--- config.mk ---
export PLATFORM = ihp-sg13g2
export DESIGN_NAME = ram_port_arbiter
export DESIGN_NICKNAME = d
export VERILOG_FILES = /design/src/rtl/ram_port_arbiter.sv
export SDC_FILE = /design/constraint.sdc
export NUM_CORES = 1
export LEC_CHECK = 0
export BUFFER_PORTS_ARGS = -buffer_cell sg13g2_buf_2
export CORE_MARGIN = 20
export CORE_UTILIZATION = 55
export CTS_CLUSTER_DIAMETER = 60
export DETAILED_ROUTE_END_ITERATION = 12
export PLACE_DENSITY = 0.86
export SETUP_SLACK_MARGIN = 0.15
export SYNTH_ARGS = -nofsm -noshare
export SYNTH_HDL_FRONTEND = slang
export SYNTH_SLANG_ARGS = --single-unit
--- constraint.sdc ---
create_clock -name clk -period 2.65 [get_ports clk]
set_input_delay 0.1325 -clock clk [delete_from_list [all_inputs] [get_ports clk]]
set_output_delay 0.1325 -clock clk [all_outputs]
set_load 0.1 [all_outputs]
--- src/rtl/ram_port_arbiter.sv ---
// Round-robin arbiter that shares one single-port registered RAM between a writer
// and a reader, managing the RAM as a circular buffer with full/empty/overflow status.
module ram_port_arbiter #(
    parameter int ADDR_W = 4,
    parameter int DATA_W = 8
) (
    input  logic              clk,
    input  logic              rst,
    input  logic              wr_req,
    input  logic [DATA_W-1:0] wr_data,
    output logic              wr_gnt,
    input  logic              rd_req,
    output logic              rd_gnt,
    output logic              rd_valid,
    output logic [DATA_W-1:0] rd_data,
    input  logic              ovf_clr,
    output logic              overflow,
    output logic              full,
    output logic              empty,
    output logic [ADDR_W:0]   level,
    output logic [1:0]        state,
    output logic              ram_we,
    output logic [ADDR_W-1:0] ram_addr,
    output logic [DATA_W-1:0] ram_wdata,
    input  logic [DATA_W-1:0] ram_rdata
);

    localparam int DEPTH = 1 << ADDR_W;
    localparam logic [ADDR_W:0] FULL_LVL = DEPTH[ADDR_W:0];

    typedef enum logic [1:0] {
        IDLE = 2'd0,
        WR   = 2'd1,
        RD   = 2'd2,
        RDW  = 2'd3
    } state_t;

    state_t            st_q;
    state_t            st_nxt;
    logic [ADDR_W-1:0] wptr;
    logic [ADDR_W-1:0] rptr;
    logic              last_wr;
    logic              wr_ok;
    logic              rd_ok;
    logic              go_wr;
    logic              go_rd;
    logic              ovf_set;

    // Arbitration: decisions are only made in IDLE, so every grant is a
    // registered pulse that lines up with the WR/RD state it belongs to.
    always_comb begin
        st_nxt  = st_q;
        wr_ok   = wr_req & ~full;
        rd_ok   = rd_req & ~empty;
        go_wr   = 1'b0;
        go_rd   = 1'b0;
        ovf_set = 1'b0;
        case (st_q)
            IDLE: begin
                ovf_set = wr_req & full;
                if (wr_ok && rd_ok) begin
                    go_wr = ~last_wr;
                    go_rd = last_wr;
                end else begin
                    go_wr = wr_ok;
                    go_rd = rd_ok;
                end
                if (go_wr) begin
                    st_nxt = WR;
                end else if (go_rd) begin
                    st_nxt = RD;
                end
            end
            WR:      st_nxt = IDLE;
            RD:      st_nxt = RDW;
            RDW:     st_nxt = IDLE;
            default: st_nxt = IDLE;
        endcase
    end

    always_ff @(posedge clk or posedge rst) begin
        if (rst) begin
            st_q <= IDLE;
        end else begin
            st_q <= st_nxt;
        end
    end

    // RAM port drive: address and write data are set up on entry to WR/RD and
    // then held, so the macro sees stable inputs outside the access cycle.
    always_ff @(posedge clk or posedge rst) begin
        if (rst) begin
            wr_gnt    <= 1'b0;
            rd_gnt    <= 1'b0;
            ram_we    <= 1'b0;
            ram_addr  <= '0;
            ram_wdata <= '0;
        end else begin
            wr_gnt <= go_wr;
            rd_gnt <= go_rd;
            ram_we <= go_wr;
            if (go_wr) begin
                ram_addr  <= wptr;
                ram_wdata <= wr_data;
            end else if (go_rd) begin
                ram_addr <= rptr;
            end
        end
    end

    // Read return: the RAM answers one cycle after RD, captured during RDW.
    always_ff @(posedge clk or posedge rst) begin
        if (rst) begin
            rd_valid <= 1'b0;
            rd_data  <= '0;
        end else begin
            rd_valid <= (st_q == RDW);
            if (st_q == RDW) begin
                rd_data <= ram_rdata;
            end
        end
    end

    // Pointer and occupancy bookkeeping commits as each access completes.
    always_ff @(posedge clk or posedge rst) begin
        if (rst) begin
            wptr    <= '0;
            rptr    <= '0;
            level   <= '0;
            full    <= 1'b0;
            empty   <= 1'b1;
            last_wr <= 1'b0;
        end else if (st_q == WR) begin
            wptr    <= wptr + 1'b1;
            level   <= level + 1'b1;
            full    <= ((level + 1'b1) == FULL_LVL);
            empty   <= 1'b0;
            last_wr <= 1'b1;
        end else if (st_q == RD) begin
            rptr    <= rptr + 1'b1;
            level   <= level - 1'b1;
            full    <= 1'b0;
            empty   <= (level == {{ADDR_W{1'b0}}, 1'b1});
            last_wr <= 1'b0;
        end
    end

    // Sticky overflow; a new overflow in the same cycle as a clear must not be lost.
    always_ff @(posedge clk or posedge rst) begin
        if (rst) begin
            overflow <= 1'b0;
        end else if (ovf_set) begin
            overflow <= 1'b1;
        end else if (ovf_clr) begin
            overflow <= 1'b0;
        end
    end

    assign state = st_q;

endmodule

Word-level counts from Yosys, hierarchy flattened. Index checks and enable logic that the tools add are counted.

$add $sub $neg: 4. Equal/unequal tests: 6. Mux-type cells: 21. Bitwise logic cells: 7. Reductions and logical operators: 7.

Operator list (count): 1-bit 2-to-1 mux (14); 5-bit 2-to-1 mux (2); 4-bit by 1-bit adder with 4-bit output, second input constant (2); 4-bit 2-to-1 mux (2); 2-bit case mux with 3 select lines (1); 2-bit nonzero test (3); 5-bit by 1-bit adder with 5-bit output, second input constant (1); 5-bit by 1-bit == test with 1-bit output, second input constant (1); 5-bit == test, second input constant (1); 5-bit by 1-bit subtractor with 5-bit output, second input constant (1); 2-bit == test, second input constant (2); 2-bit 2-to-1 mux (2); 1-bit inverter (4); 1-bit bitwise AND (3); 3-bit != test, second input constant (1); 2-bit by 1-bit == test with 1-bit output, second input constant (1); 2-bit zero test (1); 2-bit AND reduction (1); 2-bit OR reduction (1); 1-bit logical AND (1).

Flip-flop bits (word level): 42. Word-level logic and storage cells: 59.

Depth between registers and ports, before layout. Gate-level depths: netlist of run 1.

Word-level depth: 8. Mapped depth: 6. Depth with buffers taken out: 4.

Worst setup path before layout of run 1. No wires, ideal clock.

Kind: reg-to-reg. Start: register st_q[0], in the netlist state[0]. End: register level[3]. Library setup time: 0.139 ns. Arrival: 1.116 ns. Data required time: 2.511 ns. Slack: 1.395 ns. Cell stages (with the launch flop): 5. Path buffers: 0. Clock period less this slack: 1.255 ns. Cells stage by stage: dfrbpq_1 nor2b_2 and3_1 a22oi_1 xnor2_1.

Longest elaborated chain between the ends: 2.

RTL lines: start, declared (RTL line 38) `state_t st_q;`; start signal, assigned (RTL line 85) `st_q <= st_nxt;`; 2-bit by 1-bit == test with 1-bit output / 2-bit == test (equally long branches) (RTL line 133, 139); 5-bit 2-to-1 mux / 2-bit nonzero test (equally long branches); end signal, assigned (RTL line 135) `level <= level + 1'b1;`; end signal, assigned (RTL line 141) `level <= level - 1'b1;`; end, declared (RTL line 20) `output logic [ADDR_W:0] level,`.

Several ways; a longest one is shown, not always the timed one. A chain may end at the register's enable or synchronous reset.

Final worst setup path of run 1.
Start: register st_q[1], in the netlist state[1]. End: register ram_wdata[0].

Longest elaborated chain between the ends: 2.

RTL lines: 2-bit zero test (RTL line 58) `case (st_q)`; 1-bit 2-to-1 mux (RTL line 58); end signal, assigned (RTL line 104) `ram_wdata <= wr_data;`; end, declared (RTL line 24) `output logic [DATA_W-1:0] ram_wdata,`.

Every way passes these cells.

==> impl_results.html, run 1 <==
<table>
<tr><th>Metric</th><th>Value</th></tr>
<tr><th colspan="2">GRT</th></tr>
<tr><td>Metal3 Usage GRT</td><td>8.28%</td></tr>
<tr><td>Metal2 Resource Use GR</td><td>18.4%</td></tr>
<tr><td>Via count of the first global-routing pass</td><td>1329</td></tr>
<tr><td>Global routing usage summed across all routing layers</td><td>6.34%</td></tr>
<tr><td>Global-route wire length before repair</td><td>9.19 mm</td></tr>
<tr><td>GR peak layer</td><td>Metal2</td></tr>
<tr><td>Global routing usage on Metal4</td><td>0%</td></tr>
<tr><td>Antenna violations before repair</td><td>0</td></tr>
<tr><td>Largest net degree at the start of global routing</td><td>9</td></tr>
<tr><td>Total congestion overflow</td><td>0</td></tr>
<tr><th colspan="2">Clocking</th></tr>
<tr><td>H-Tree Depth</td><td>3</td></tr>
<tr><td>Clock input transition at the sequential cells of the worst setup and hold paths</td><td>0.05 ns</td></tr>
<tr><td>Clk Latency, worst-skew pair</td><td>0.23 ns</td></tr>
<tr><td>Number of sinks driven by the clock tree</td><td>42</td></tr>
<tr><td>Cell at the root of the clock tree</td><td>buf_4</td></tr>
<tr><td>Post-CTS sizing</td><td>0</td></tr>
<tr><td>CTS tree</td><td>built</td></tr>
<tr><td>Count of hold buffers inserted by post-cts repair</td><td>0</td></tr>
<tr><td>Worst-case clock buffer depth</td><td>2</td></tr>
<tr><td>Number of buffers inserted by post-CTS setup repair</td><td>0</td></tr>
<tr><td>Clock buffer count from CTS</td><td>9</td></tr>
<tr><th colspan="2">Drt</th></tr>
<tr><td>Remaining design rule violation count</td><td>0</td></tr>
<tr><td>Number of nets still failing antenna checks after routing</td><td>0</td></tr>
<tr><td>Number of detailed-routing iterations run before antenna repair</td><td>4</td></tr>
<tr><td>Count of vias placed by the detailed router</td><td>1328</td></tr>
<tr><td>Total Routed Length</td><td>6.06 mm</td></tr>
<tr><td>Avg WL per Cell</td><td>28.2 um</td></tr>
<tr><td>DRT iter0 DRCs</td><td>70</td></tr>
<tr><td>Detail Route Metal3 WL</td><td>2.41 mm</td></tr>
<tr><td>Length of routed Metal4 wiring</td><td>166 um</td></tr>
<tr><td>Wl on Metal2</td><td>3.48 mm</td></tr>
<tr><td>Number of vias per cell after detailed routing</td><td>6.18</td></tr>
<tr><th colspan="2">Worst setup path</th></tr>
<tr><td>Endpoint kind of the worst setup timing path</td><td>flop</td></tr>
<tr><td>Worst endpoint data arrival time</td><td>1.41 ns</td></tr>
<tr><td>Category of the worst setup path launch point</td><td>flop</td></tr>
<tr><td>Class of the most critical setup path</td><td>reg2reg</td></tr>
<tr><td>Crit-path max FO</td><td>8</td></tr>
<tr><td>WP data required</td><td>2.77 ns</td></tr>
<tr><th colspan="2">Floorplanning</th></tr>
<tr><td>Num ports</td><td>55</td></tr>
<tr><td>Chip Width</td><td>116 um</td></tr>
<tr><td>Tap Count</td><td>0</td></tr>
<tr><td>Core box area</td><td>5450 um2</td></tr>
<tr><td>Number of placement rows</td><td>19</td></tr>
<tr><td>Chip height</td><td>116 um</td></tr>
<tr><td>Floorplan die area</td><td>13500 um2</td></tr>
<tr><td>Initial Util</td><td>58.6%</td></tr>
<tr><th colspan="2">Synthesis</th></tr>
<tr><td>Cell area after synthesis</td><td>3190 um2</td></tr>
<tr><td>Fraction of post-synthesis cell area in the top cell type by area</td><td>64.5%</td></tr>
<tr><td>Number of cells produced by synthesis</td><td>140</td></tr>
<tr><td>Number of warnings reported in the yosys synthesis log</td><td>1</td></tr>
<tr><td>Synth area leader</td><td>dfrbpq_1</td></tr>
<tr><td>Register bit count reported by yosys</td><td>42</td></tr>
<tr><td>Portion of the post-synthesis area used by sequential elements</td><td>64.5%</td></tr>
<tr><td>Number of library cell types mapped by synthesis</td><td>24</td></tr>
<tr><td>Mapped Nets</td><td>161</td></tr>
<tr><td>Per-instance average area after synthesis</td><td>22.8 um2</td></tr>
<tr><td>Cell types occupying the most area after synthesis</td><td>dfrbpq_1 64%, mux2_1 6.8%, xnor2_1 5.0%</td></tr>
<tr><th colspan="2">Layout</th></tr>
<tr><td>Non-filler instance count after layout</td><td>215</td></tr>
<tr><td>Layout overhead on the synthesized area</td><td>20.1%</td></tr>
<tr><td>Share of cells above drive strength 1</td><td>32.1%</td></tr>
<tr><td>Final non-filler cell area</td><td>3830 um2</td></tr>
<tr><td>Inserted Diodes</td><td>0</td></tr>
<tr><td>Total number of nets in the final design</td><td>232</td></tr>
<tr><th colspan="2">Pwr</th></tr>
<tr><td>Switching power as a share of total power</td><td>42.9%</td></tr>
<tr><td>Sequential cell fraction of total power</td><td>46.6%</td></tr>
<tr><td>Total power of the final layout</td><td>3.07 mW</td></tr>
<tr><td>Clock share of power</td><td>9.1%</td></tr>
<tr><td>Combinational fraction of design power</td><td>44.3%</td></tr>
<tr><td>Static leakage power</td><td>126 nW</td></tr>
<tr><td>Worst IR Drop VDD</td><td>4.70 mV</td></tr>
<tr><td>Internal Power</td><td>1.75 mW</td></tr>
<tr><td>Net load switching power</td><td>1.32 mW</td></tr>
<tr><td>Power density relative to cell area</td><td>800 nW/um2</td></tr>
<tr><th colspan="2">Placed design</th></tr>
<tr><td>Area after detailed placement</td><td>3670 um2</td></tr>
<tr><td>Detail Placement HPWL</td><td>4.84 mm</td></tr>
<tr><td>Total placed cells including tap cells</td><td>200</td></tr>
<tr><td>Routability Congestion</td><td>0.556</td></tr>
<tr><td>Number of buffers added on ports</td><td>54</td></tr>
<tr><th colspan="2">STA</th></tr>
<tr><td>Final Setup Violations</td><td>0</td></tr>
<tr><td>Worst-margin pin slew</td><td>0.258 ns</td></tr>
<tr><td>Number of max-fanout violations in the final report</td><td>0</td></tr>
<tr><td>Accumulated negative setup slack</td><td>0 ns</td></tr>
<tr><td>Minimum clock period</td><td>1.29 ns</td></tr>
<tr><td>Final slew viol count</td><td>0</td></tr>
<tr><td>Upper clock frequency limit</td><td>774 MHz</td></tr>
<tr><td>Relative max-transition margin</td><td>89.7%</td></tr>
<tr><td>Worst clock skew on the final layout</td><td>0.00652 ns</td></tr>
<tr><td>Final cycle utilization of the critical path</td><td>48.7%</td></tr>
<tr><td>Number of endpoints with negative hold slack in the final report</td><td>0</td></tr>
<tr><td>RSZ-0062 raised after global routing</td><td>no</td></tr>
<tr><th colspan="2">Worst hold path</th></tr>
<tr><td>Class of the most critical hold timing path</td><td>in2reg</td></tr>
<tr><th colspan="2">Job</th></tr>
<tr><td>Max capacitance violation total</td><td>0</td></tr>
<tr><th colspan="2">Status</th></tr>
<tr><td>Run status</td><td>finished, final reports clean</td></tr>
</table>
-- layout make-up --
cell class / instances / area [um2]
sequential: 42 / 2060
fill: 249 / 1610
multi-input combinational: 88 / 1020
timing repair buffer: 64 / 562
clock buffer: 9 / 131
clock inverter: 6 / 32.7
inverter: 6 / 32.7
-- cell usage in the layout (no fill, tap or decap), types with 2 or more instances in the layout --
cell / Yosys / routed
buf_2: 0 / 54
dfrbpq_1: 42 / 42
nand2_1: 14 / 14
nand3_1: 13 / 13
inv_1: 6 / 12
mux2_1: 12 / 12
xnor2_1: 11 / 11
buf_1: 2 / 10
buf_4: 0 / 9
nor2_1: 6 / 6
mux2_2: 4 / 4
and3_1: 3 / 3
and2_1: 3 / 3
o21ai_1: 3 / 3
nor3_1: 3 / 3
a22oi_1: 3 / 3
nor2b_1: 2 / 2
nand2b_1: 2 / 2
a21o_1: 2 / 2
nand4_1: 2 / 2
xor2_1: 2 / 2
-- layer usage --
layer   up-vias  share of wire, %
Metal1      652                 -
Metal2      631                58
Metal3       45                40
Metal4        0               2.7
Metal5        -                 0
-- critical path, cell delays in order, from the launching register on --
cell	delay [ns]
dfrbpq_1	0.25
nor2_2	0.17
and3_1	0.19
buf_1	0.17
buf_1	0.20
mux2_1	0.19
-- state kept, by name (all words and copies together), names as in the netlist --
signal	flops
full	1
empty	1
rd_data	8
ram_wdata	8
overflow	1
wptr	4
rptr	4
state	2
rd_gnt	1
ram_addr	4
rd_valid	1
level	5
last_wr	1
ram_we	1
-- worst paths after layout --
| path | start | slack [ns] | cells after the start | end |
|---|---|---|---|---|
| worst max-delay path | state[1] | 1.36 | 5 | ram_wdata[0] |
| worst min-delay path | ovf_clr | 0.04 | 2 | overflow |
| worst max register to register | state[1] | 1.36 | 5 | ram_wdata[0] |
| worst min register to register | wptr[3] | 0.30 | 1 | wptr[3] |
| max in group asynchronous | rst | 1.81 | 5 | empty |
| min in group asynchronous | rst | 0.26 | 2 | state[0] |
-- metrics by stage --
step / utilization [%] / hold WS, ns / setup WS (ns)
finish: 70.4 / 0.0391 / 1.36
global route: 70.4 / 0.0251 / 1.27
CTS: 70.4 / 0.0354 / 1.36
detailed placement: 67.4 / 0.275 / 1.37
global placement: 67.4 / 0.271 / 1.48
floorplan: - / 0.206 / 1.40
-- synth_stat cells --
cell type   n
buf_16      1
nand4_1     2
o21ai_1     3
nor2b_1     2
nand3_1    13
nor2b_2     1
mux2_2      4
nor3_1      3
mux2_1     12
nor2_1      6
inv_1       6
dfrbpq_1   42
xnor2_1    11
and3_1      3
a21oi_1     1
nand2_1    14
buf_8       1
a21o_1      2
a22oi_1     3
nand2b_1    2
and2_1      3
nor2_2      1
buf_1       2
xor2_1      2
-- logic make-up (layout without fill, tap and decap cells) --
group | count (synthesis) | after routing | share of synthesized area, %
AO/OA/AOI/OAI | 9 | 9 | 2.95
multiplexers | 16 | 16 | 9.32
XOR/XNOR | 13 | 13 | 5.91
buffers and inverters | 10 | 85 | 3.64
AND/OR/NAND/NOR | 50 | 50 | 13.7
flip-flops | 42 | 42 | 64.5
-- power groups by stage --
stage	Combinational, mW	Sequential (mW)	Clock, mW
4_1_cts	1.37	1.43	0.283
5_1_grt	1.42	1.46	0.306
3_3_place_gp	1.35	1.42	0
2_1_floorplan	0.386	2.15	0
3_5_place_dp	1.37	1.44	0
6_report	1.36	1.43	0.278
(Power assumes the default switching activity.)
==> run 2: changes to the inputs <==
--- a/config.mk
+++ b/config.mk
@@ -5,12 +5,13 @@
 export SDC_FILE = /design/constraint.sdc
 export NUM_CORES = 1
 export LEC_CHECK = 0
+export ABC_AREA = 1
 export BUFFER_PORTS_ARGS = -buffer_cell sg13g2_buf_2
 export CORE_MARGIN = 20
-export CORE_UTILIZATION = 55
+export CORE_UTILIZATION = 52
 export CTS_CLUSTER_DIAMETER = 60
 export DETAILED_ROUTE_END_ITERATION = 12
-export PLACE_DENSITY = 0.86
+export PLACE_DENSITY = 0.81
 export SETUP_SLACK_MARGIN = 0.15
 export SYNTH_ARGS = -nofsm -noshare
 export SYNTH_HDL_FRONTEND = slang
==> constraint.sdc (replaced) <==
create_clock -name clk -period 1.3 [get_ports clk]
set_input_delay 0.065 -clock clk [delete_from_list [all_inputs] [get_ports clk]]
set_output_delay 0.065 -clock clk [all_outputs]
set_load 0.1 [all_outputs]
==> run 2 against run 1 <==
Against the previous run: flip-flop and latch count unchanged; count of clock-buffer cells in the layout increased by 1; register-to-register slack worse by 1.1 ns; sequential share of layout area is 3.3 points lower.
==> impl_results.html, run 2 <==
<table>
<tr><th>Metric</th><th>Value</th></tr>
<tr><th colspan="2">Synthesis</th></tr>
<tr><td>Per-instance average area after synthesis</td><td>18.3 um2 (-20%)</td></tr>
<tr><td>Cell area after synthesis</td><td>3370 um2 (+5.7%)</td></tr>
<tr><td>Portion of the post-synthesis area used by sequential elements</td><td>61.0% (-3.5 points)</td></tr>
<tr><td>Most frequent cells after synthesis</td><td>42 x dfrbpq_1, 34 x nand2_1, 25 x inv_1, 12 x o21ai_1, 10 x nand3_1</td></tr>
<tr><td>Number of library cell types mapped by synthesis</td><td>23 (-4.2%)</td></tr>
<tr><td>Mapped Nets</td><td>205 (+27%)</td></tr>
<tr><td>Post-synth top flop</td><td>dfrbpq_1</td></tr>
<tr><td>Most common cell in the synthesized netlist</td><td>dfrbpq_1</td></tr>
<tr><td>Number of cells produced by synthesis</td><td>184 (+31%)</td></tr>
<tr><td>Synth area leader</td><td>dfrbpq_1</td></tr>
<tr><td>Fraction of post-synthesis cell area in the top cell type by area</td><td>61.0% (-3.5 points)</td></tr>
<tr><td>Register bit count reported by yosys</td><td>42 (unchanged)</td></tr>
<tr><td>Number of warnings reported in the yosys synthesis log</td><td>1 (unchanged)</td></tr>
<tr><td>Cell types occupying the most area after synthesis</td><td>dfrbpq_1 61%, nand2_1 7.3%, mux2_1 4.3%</td></tr>
<tr><th colspan="2">STA</th></tr>
<tr><td>Final cycle utilization of the critical path</td><td>80.0% (+31 points)</td></tr>
<tr><td>Worst clock skew on the final layout</td><td>0.00449 ns (-0.00202 ns)</td></tr>
<tr><td>Final Setup Violations</td><td>0 (unchanged)</td></tr>
<tr><td>Relative max-transition margin</td><td>88.3% (-1.4 points)</td></tr>
<tr><td>Number of max-fanout violations in the final report</td><td>0 (unchanged)</td></tr>
<tr><td>Final slew viol count</td><td>0 (unchanged)</td></tr>
<tr><td>Upper clock frequency limit</td><td>962 MHz (+24%)</td></tr>
<tr><td>Number of endpoints with negative hold slack in the final report</td><td>0 (unchanged)</td></tr>
<tr><td>Worst-margin pin slew</td><td>0.293 ns (+0.0349 ns)</td></tr>
<tr><td>RSZ-0062 raised after global routing</td><td>no</td></tr>
<tr><td>Minimum clock period</td><td>1.04 ns (-0.252 ns)</td></tr>
<tr><td>Accumulated negative setup slack</td><td>0 ns (unchanged)</td></tr>
<tr><th colspan="2">Layout</th></tr>
<tr><td>Share of cells above drive strength 1</td><td>31.2% (-0.91 points)</td></tr>
<tr><td>Utilization after layout</td><td>67.5% (-2.8 points)</td></tr>
<tr><td>Inserted Diodes</td><td>0 (unchanged)</td></tr>
<tr><td>Layout overhead on the synthesized area</td><td>21.3%</td></tr>
<tr><td>Most frequent standard cell in the layout excluding fill and tap cells</td><td>buf_2</td></tr>
<tr><td>Top library cells by usage in the layout, fill and taps aside</td><td>56 x buf_2, 40 x dfrbpq_1, 34 x nand2_1</td></tr>
<tr><td>Total number of nets in the final design</td><td>279 (+20%)</td></tr>
<tr><td>Largest registers in the final layout</td><td>ram_wdata: 8 flops, rd_data: 8 flops, level: 5 flops</td></tr>
<tr><td>Final non-filler cell area</td><td>4090 um2 (+6.8%)</td></tr>
<tr><th colspan="2">GRT</th></tr>
<tr><td>Global routing usage summed across all routing layers</td><td>5.97% (-0.37 points)</td></tr>
<tr><td>Largest net degree at the start of global routing</td><td>9 (unchanged)</td></tr>
<tr><td>Global-route wire length before repair</td><td>9.32 mm (+1.5%)</td></tr>
<tr><td>Via count of the first global-routing pass</td><td>1464 (+10%)</td></tr>
<tr><td>Metal2 Resource Use GR</td><td>15.9% (-2.6 points)</td></tr>
<tr><td>Total congestion overflow</td><td>0 (unchanged)</td></tr>
<tr><td>Metal3 Usage GRT</td><td>8.89% (+0.61 points)</td></tr>
<tr><td>GR peak layer</td><td>Metal2</td></tr>
<tr><td>Antenna violations before repair</td><td>0 (unchanged)</td></tr>
<tr><td>Global routing usage on Metal4</td><td>0% (unchanged)</td></tr>
<tr><th colspan="2">Pwr</th></tr>
<tr><td>Net load switching power</td><td>2.73 mW (+110%)</td></tr>
<tr><td>Clock share of power</td><td>9.1% (about the same)</td></tr>
<tr><td>Total power of the final layout</td><td>6.28 mW (+100%)</td></tr>
<tr><td>Worst IR Drop VDD</td><td>12.5 mV (+170%)</td></tr>
<tr><td>Power density relative to cell area</td><td>1530 nW/um2 (+92%)</td></tr>
<tr><td>Combinational fraction of design power</td><td>45.4% (+1.1 points)</td></tr>
<tr><td>Sequential cell fraction of total power</td><td>45.5% (-1.1 points)</td></tr>
<tr><td>Switching power as a share of total power</td><td>43.5% (+0.55 points)</td></tr>
<tr><td>Static leakage power</td><td>142 nW (+13%)</td></tr>
<tr><td>Internal Power</td><td>3.55 mW (+100%)</td></tr>
<tr><th colspan="2">Floorplanning</th></tr>
<tr><td>Initial Util</td><td>55.7% (-2.9 points)</td></tr>
<tr><td>Floorplan die area</td><td>14500 um2 (+7.7%)</td></tr>
<tr><td>Num ports</td><td>55 (unchanged)</td></tr>
<tr><td>Number of placement rows</td><td>20 (+1)</td></tr>
<tr><td>Chip height</td><td>121 um (+3.8%)</td></tr>
<tr><td>Tap Count</td><td>0 (unchanged)</td></tr>
<tr><td>Chip Width</td><td>121 um (+3.8%)</td></tr>
<tr><td>Core box area</td><td>6060 um2 (+11%)</td></tr>
<tr><th colspan="2">Placed design</th></tr>
<tr><td>Detail Placement HPWL</td><td>4.71 mm (-2.7%)</td></tr>
<tr><td>Area after detailed placement</td><td>3870 um2 (+5.5%)</td></tr>
<tr><td>Routability Congestion</td><td>0.503 (-9.4%)</td></tr>
<tr><td>Number of buffers added on ports</td><td>54 (unchanged)</td></tr>
<tr><th colspan="2">Worst setup path</th></tr>
<tr><td>FF-to-FF path depth</td><td>6 (+1)</td></tr>
<tr><td>Category of the worst setup path launch point</td><td>flop</td></tr>
<tr><td>WP data required</td><td>1.41 ns (-1.36 ns)</td></tr>
<tr><td>Class of the most critical setup path</td><td>reg2reg</td></tr>
<tr><td>Endpoint kind of the worst setup timing path</td><td>flop</td></tr>
<tr><td>Ordered cell list for the critical path</td><td>nor2_2 -&gt; nand3_1 -&gt; buf_2 -&gt; nor2b_1 -&gt; nor2b_1 -&gt; nand2_1</td></tr>
<tr><td>Worst path max stage delay</td><td>0.26 ns (about the same)</td></tr>
<tr><td>Reg2reg setup slack</td><td>0.26 ns (-1.10 ns)</td></tr>
<tr><td>Critical Path Most Common Cell</td><td>nor2b_1</td></tr>
<tr><td>Reg-to-reg endpoint</td><td>ram_addr[3]</td></tr>
<tr><td>Crit-path max FO</td><td>7 (-1)</td></tr>
<tr><td>Worst r2r src</td><td>state[1]</td></tr>
<tr><td>Worst endpoint data arrival time</td><td>1.15 ns (-0.26 ns)</td></tr>
<tr><td>Cell with the biggest individual delay on the critical path</td><td>nand3_1</td></tr>
<tr><th colspan="2">Clocking</th></tr>
<tr><td>CTS tree</td><td>built</td></tr>
<tr><td>Post-CTS sizing</td><td>0 (unchanged)</td></tr>
<tr><td>Cell at the root of the clock tree</td><td>buf_4</td></tr>
<tr><td>Clock input transition at the sequential cells of the worst setup and hold paths</td><td>0.05 ns (about the same)</td></tr>
<tr><td>Clock buffer count from CTS</td><td>9 (unchanged)</td></tr>
<tr><td>Worst-case clock buffer depth</td><td>2 (unchanged)</td></tr>
<tr><td>H-Tree Depth</td><td>3 (unchanged)</td></tr>
<tr><td>Clk Latency, worst-skew pair</td><td>0.23 ns (about the same)</td></tr>
<tr><td>Number of sinks driven by the clock tree</td><td>42 (unchanged)</td></tr>
<tr><th colspan="2">Drt</th></tr>
<tr><td>Remaining design rule violation count</td><td>0 (unchanged)</td></tr>
<tr><td>Number of nets still failing antenna checks after routing</td><td>0 (unchanged)</td></tr>
<tr><td>Number of vias per cell after detailed routing</td><td>5.17 (-16%)</td></tr>
<tr><td>Total Routed Length</td><td>5.94 mm (-2.0%)</td></tr>
<tr><td>Count of vias placed by the detailed router</td><td>1359 (+2.3%)</td></tr>
<tr><td>Number of detailed-routing iterations run before antenna repair</td><td>4 (unchanged)</td></tr>
<tr><td>Avg WL per Cell</td><td>22.6 um (-20%)</td></tr>
<tr><td>DRT iter0 DRCs</td><td>46 (-34%)</td></tr>
<tr><th colspan="2">Worst hold path</th></tr>
<tr><td>Hold path depth</td><td>3 (+1)</td></tr>
<tr><td>Worst Hold Path EP</td><td>ram_wdata[3]</td></tr>
<tr><td>Worst hold path startpoint</td><td>wr_data[3]</td></tr>
<tr><td>Class of the most critical hold timing path</td><td>in2reg</td></tr>
<tr><th colspan="2">Job</th></tr>
<tr><td>Max capacitance violation total</td><td>0 (unchanged)</td></tr>
<tr><th colspan="2">Status</th></tr>
<tr><td>Run status</td><td>finished, final reports clean</td></tr>
</table>
[run 2: cell type report]
| cell class | count | area [um2] |
|---|---|---|
| clock inverter | 6 | 32.7 |
| timing repair buffer | 68 | 622 |
| fill | 323 | 1970 |
| sequential | 42 | 2060 |
| multi-input combinational | 109 | 1080 |
| inverter | 28 | 158 |
| clock buffer | 10 | 138 |
[run 2: power groups by stage]
stage | logic [mW] | registers (mW) | clock network [mW]
6_report | 2.85 | 2.86 | 0.571
3_3_place_gp | 2.83 | 2.87 | 0
5_1_grt | 3.01 | 2.92 | 0.625
4_1_cts | 2.87 | 2.87 | 0.586
2_1_floorplan | 0.889 | 4.30 | 0
3_5_place_dp | 2.86 | 2.89 | 0
[run 2: worst max-delay path by stage]
stage	start	endpoint	slack, ns	cells past startpoint
after global placement	state[1]	ram_wdata[5]	0.35	4
after global routing	state[1]	ram_wdata[2]	0.15	4
after detailed placement	state[1]	ram_addr[3]	0.27	6
after CTS	state[1]	ram_addr[3]	0.26	6
after floorplan	full	ram_addr[0]	0.22	6
final	state[1]	ram_addr[3]	0.26	6
[run 2: repair_timing]
action / in CTS / in global routing
setup buffers: 0 / 0
setup endpoints to repair: 0 / 0
hold buffers: 2 / 1
endpoints found under the hold margin: 2 / 1
[run 2: critical path: cells and delay by family (launching register included)]
family                 cells  cell delay, ns
buffers and inverters      1            0.18
DFF                        1            0.22
and+or+nand+nor            5            0.51
[run 2: through the flow]
| step | cells | worst slack (ns) | hold WS (ns) |
|---|---|---|---|
| 2_1_floorplan | 184 | 0.220 | 0.139 |
| 3_3_place_gp | 244 | 0.354 | 0.200 |
| 3_5_place_dp | 244 | 0.272 | 0.202 |
| 4_1_cts | 262 | 0.258 | 0.000898 |
| 5_1_grt | 263 | 0.151 | 0.00604 |
| 6_report | 263 | 0.260 | 0.00990 |
[run 2: cell families after synthesis]
| kind of cell | count (synthesis) | share of synthesized area (%) |
|---|---|---|
| simple gates | 74 | 18.5 |
| xor+xnor | 11 | 4.73 |
| compound gates | 16 | 4.51 |
| flops | 42 | 61.0 |
| mux | 8 | 4.30 |
| buf+inv | 33 | 6.99 |
[run 2: per-layer routing]
metal / vias to the layer above / routed length (um)
Metal2: 590 / 3610
Metal5: - / 0
Metal1: 763 / -
Metal4: 0 / 52
Metal3: 6 / 2280
==> run 3: changes to the inputs <==
==> constraint.sdc (replaced) <==
create_clock -name clk -period 1 [get_ports clk]
set_input_delay 0.05 -clock clk [delete_from_list [all_inputs] [get_ports clk]]
set_output_delay 0.05 -clock clk [all_outputs]
set_load 0.1 [all_outputs]
==> run 3 against run 2 <==
Against the previous run: maximum frequency rose by 14%; global-route usage grew 0.37 points; combinational power increased by 51%; via count grew 17%; critical path type unchanged; worst hold slack improved by 0.014 ns.
==> impl_results.html, run 3 (synthesis results as in run 2) <==
<table>
<tr><th>Metric</th><th>Value</th></tr>
<tr><th colspan="2">Layout</th></tr>
<tr><td>Largest registers in the final layout</td><td>ram_wdata: 8 flops, rd_data: 8 flops, level: 5 flops</td></tr>
<tr><td>Inserted Diodes</td><td>0 (unchanged)</td></tr>
<tr><td>Most frequent standard cell in the layout excluding fill and tap cells</td><td>buf_2</td></tr>
<tr><td>Total number of nets in the final design</td><td>316 (+13%)</td></tr>
<tr><td>FILL cells</td><td>233 (-28%)</td></tr>
<tr><td>Top library cells by usage in the layout, fill and taps aside</td><td>58 x buf_2, 35 x dfrbpq_1, 31 x buf_1</td></tr>
<tr><td>Layout overhead on the synthesized area</td><td>37.4%</td></tr>
<tr><td>Share of cells above drive strength 1</td><td>39.7% (+8.5 points)</td></tr>
<tr><th colspan="2">Drt</th></tr>
<tr><td>Number of detailed-routing iterations run before antenna repair</td><td>4 (unchanged)</td></tr>
<tr><td>DRT iter0 DRCs</td><td>56 (+22%)</td></tr>
<tr><td>Avg WL per Cell</td><td>23.7 um (+4.9%)</td></tr>
<tr><td>Number of nets still failing antenna checks after routing</td><td>0 (unchanged)</td></tr>
<tr><td>Count of vias placed by the detailed router</td><td>1585 (+17%)</td></tr>
<tr><td>Total Routed Length</td><td>7.11 mm (+20%)</td></tr>
<tr><td>Number of vias per cell after detailed routing</td><td>5.28 (+2.2%)</td></tr>
<tr><td>Remaining design rule violation count</td><td>0 (unchanged)</td></tr>
<tr><th colspan="2">Status</th></tr>
<tr><td>Run status</td><td>finished, final reports clean</td></tr>
<tr><th colspan="2">Worst setup path</th></tr>
<tr><td>FF-to-FF path depth</td><td>8 (+2)</td></tr>
<tr><td>Reg-to-reg endpoint</td><td>ram_addr[1]</td></tr>
<tr><td>Crit-path max FO</td><td>5 (-2)</td></tr>
<tr><td>Worst endpoint data arrival time</td><td>1.02 ns (-0.13 ns)</td></tr>
<tr><td>WP data required</td><td>1.11 ns (-0.30 ns)</td></tr>
<tr><td>Worst r2r src</td><td>state[1]</td></tr>
<tr><td>Reg2reg setup slack</td><td>0.08 ns (-0.18 ns)</td></tr>
<tr><td>Category of the worst setup path launch point</td><td>flop</td></tr>
<tr><td>Class of the most critical setup path</td><td>reg2reg</td></tr>
<tr><td>Endpoint kind of the worst setup timing path</td><td>flop</td></tr>
<tr><th colspan="2">STA</th></tr>
<tr><td>Worst clock skew on the final layout</td><td>0.00607 ns (+0.00158 ns)</td></tr>
<tr><td>Accumulated negative setup slack</td><td>0 ns (unchanged)</td></tr>
<tr><td>Minimum clock period</td><td>0.915 ns (-0.125 ns)</td></tr>
<tr><td>RSZ-0062 raised after global routing</td><td>yes</td></tr>
<tr><td>Number of max-fanout violations in the final report</td><td>0 (unchanged)</td></tr>
<tr><td>Number of endpoints with negative hold slack in the final report</td><td>0 (unchanged)</td></tr>
<tr><td>Worst-margin pin slew</td><td>0.247 ns (-0.0462 ns)</td></tr>
<tr><td>Final critical-path setup slack</td><td>0.0847 ns (-0.175 ns)</td></tr>
<tr><td>Final slew viol count</td><td>0 (unchanged)</td></tr>
<tr><td>Final Setup Violations</td><td>0 (unchanged)</td></tr>
<tr><td>Upper clock frequency limit</td><td>1090 MHz (+14%)</td></tr>
<tr><td>Relative max-transition margin</td><td>90.2% (+1.8 points)</td></tr>
<tr><td>Final cycle utilization of the critical path</td><td>91.5% (+12 points)</td></tr>
<tr><th colspan="2">GRT</th></tr>
<tr><td>Global-route wire length before repair</td><td>9.92 mm (+6.4%)</td></tr>
<tr><td>Global routing usage summed across all routing layers</td><td>6.34% (+0.37 points)</td></tr>
<tr><td>Antenna violations before repair</td><td>0 (unchanged)</td></tr>
<tr><td>Largest net degree at the start of global routing</td><td>9 (unchanged)</td></tr>
<tr><td>Via count of the first global-routing pass</td><td>1549 (+5.8%)</td></tr>
<tr><td>Total congestion overflow</td><td>0 (unchanged)</td></tr>
<tr><th colspan="2">Clocking</th></tr>
<tr><td>CTS tree</td><td>built</td></tr>
<tr><td>Cell at the root of the clock tree</td><td>buf_4</td></tr>
<tr><td>Clock buffer count from CTS</td><td>9 (unchanged)</td></tr>
<tr><td>Clock input transition at the sequential cells of the worst setup and hold paths</td><td>0.05 ns (about the same)</td></tr>
<tr><td>Worst-case clock buffer depth</td><td>2 (unchanged)</td></tr>
<tr><td>H-Tree Depth</td><td>3 (unchanged)</td></tr>
<tr><td>Clk Latency, worst-skew pair</td><td>0.22 ns (about the same)</td></tr>
<tr><td>Number of sinks driven by the clock tree</td><td>42 (unchanged)</td></tr>
<tr><th colspan="2">Job</th></tr>
<tr><td>Max capacitance violation total</td><td>0 (unchanged)</td></tr>
<tr><th colspan="2">Worst hold path</th></tr>
<tr><td>Worst hold path startpoint</td><td>ram_rdata[5]</td></tr>
<tr><td>Class of the most critical hold timing path</td><td>in2reg</td></tr>
<tr><td>Worst Hold Path EP</td><td>rd_data[5]</td></tr>
<tr><td>Hold path depth</td><td>2 (-1)</td></tr>
<tr><th colspan="2">Pwr</th></tr>
<tr><td>Power density relative to cell area</td><td>1900 nW/um2 (+24%)</td></tr>
<tr><td>Worst IR Drop VDD</td><td>18.4 mV (+47%)</td></tr>
<tr><td>Static leakage power</td><td>130 nW (-8.7%)</td></tr>
<tr><td>Total power of the final layout</td><td>8.81 mW (+40%)</td></tr>
<tr><th colspan="2">Placed design</th></tr>
<tr><td>Number of buffers added on ports</td><td>54 (unchanged)</td></tr>
<tr><td>Placement Setup Slack</td><td>0.0778 ns (-0.194 ns)</td></tr>
<tr><td>Detail Placement HPWL</td><td>4.66 mm (-1.0%)</td></tr>
<tr><td>Routability Congestion</td><td>0.514 (+2.1%)</td></tr>
<tr><th colspan="2">Floorplanning</th></tr>
<tr><td>Chip height</td><td>121 um (unchanged)</td></tr>
<tr><td>Tap Count</td><td>0 (unchanged)</td></tr>
<tr><td>Core box area</td><td>6060 um2 (unchanged)</td></tr>
<tr><td>Number of placement rows</td><td>20 (unchanged)</td></tr>
<tr><td>Floorplan die area</td><td>14500 um2 (unchanged)</td></tr>
<tr><td>Initial Util</td><td>55.7% (unchanged)</td></tr>
<tr><td>Chip Width</td><td>121 um (unchanged)</td></tr>
<tr><td>Num ports</td><td>55 (unchanged)</td></tr>
</table>
-- run 3: changes by cell type in the layout (fill, tap and decap cells not counted), sizes merged --
cell and change:
buf +29, dlygate4sd3 +8
-- run 3: area by class of cell --
type                       count  area (um2)  area share, %
clock buffer                  10         138           2.97
sequential                    42        2070           44.6
inverter                      28         165           3.56
timing repair buffer         105        1080           23.2
clock inverter                 6        32.7          0.704
multi-input combinational    109        1150           24.9
-- run 3: per-stage QoR --
step	hold slack (ns)	util, %	area [um2]	std cells
global placement	0.183	65.6	3980	246
global route	0.0124	76.5	4640	300
detailed placement	0.191	65.6	3980	246
floorplan	0.124	-	3460	184
finish	0.0242	76.5	4640	300
CTS	0.00290	72.7	4410	285
-- run 3: worst max-delay path by stage --
stage               startpoint            to  slack, ns  depth (start not counted)
global route          state[1]   ram_addr[1]       0.03                          8
CTS                   state[1]   ram_addr[2]       0.11                          7
floorplan             state[1]      level[3]       0.04                          5
finish                state[1]   ram_addr[1]       0.08                          8
global placement      state[0]  ram_wdata[6]       0.13                          5
detailed placement    state[0]  ram_wdata[6]       0.08                          5
-- run 3: timing repair --
action | 4_1_cts | 5_1_grt
pin swaps | 9 | 14
hold buffers | 8 | 3
setup buffers | 15 | 12
resized for setup | 6 | 16
endpoints found under the hold margin | 7 | 3
endpoints found under the setup margin | 17 | 31
-- run 3: metal layers --
| layer | vias up | global-route usage, % | routed length (um) |
|---|---|---|---|
| Metal3 | 27 | 8.84 | 2540 |
| Metal2 | 721 | 17.7 | 4420 |
| Metal1 | 837 | - | - |
| Metal5 | - | 0 | 0 |
| Metal4 | 0 | 0 | 150 |
-- run 3: power by group --
group / total [mW] / internal, mW / switching, mW
sequential: 3.75 / 3.38 / 0.371
clock: 0.754 / 0.360 / 0.393
combinational: 4.30 / 1.26 / 3.04
-- run 3: critical path: stages (launching register included) --
cell	delay [ns]
dfrbpq_2	0.22
nor2_2	0.09
buf_2	0.11
nand2_2	0.05
nor2_2	0.12
inv_2	0.08
nor2_2	0.06
nor2_1	0.04
nand2_1	0.03
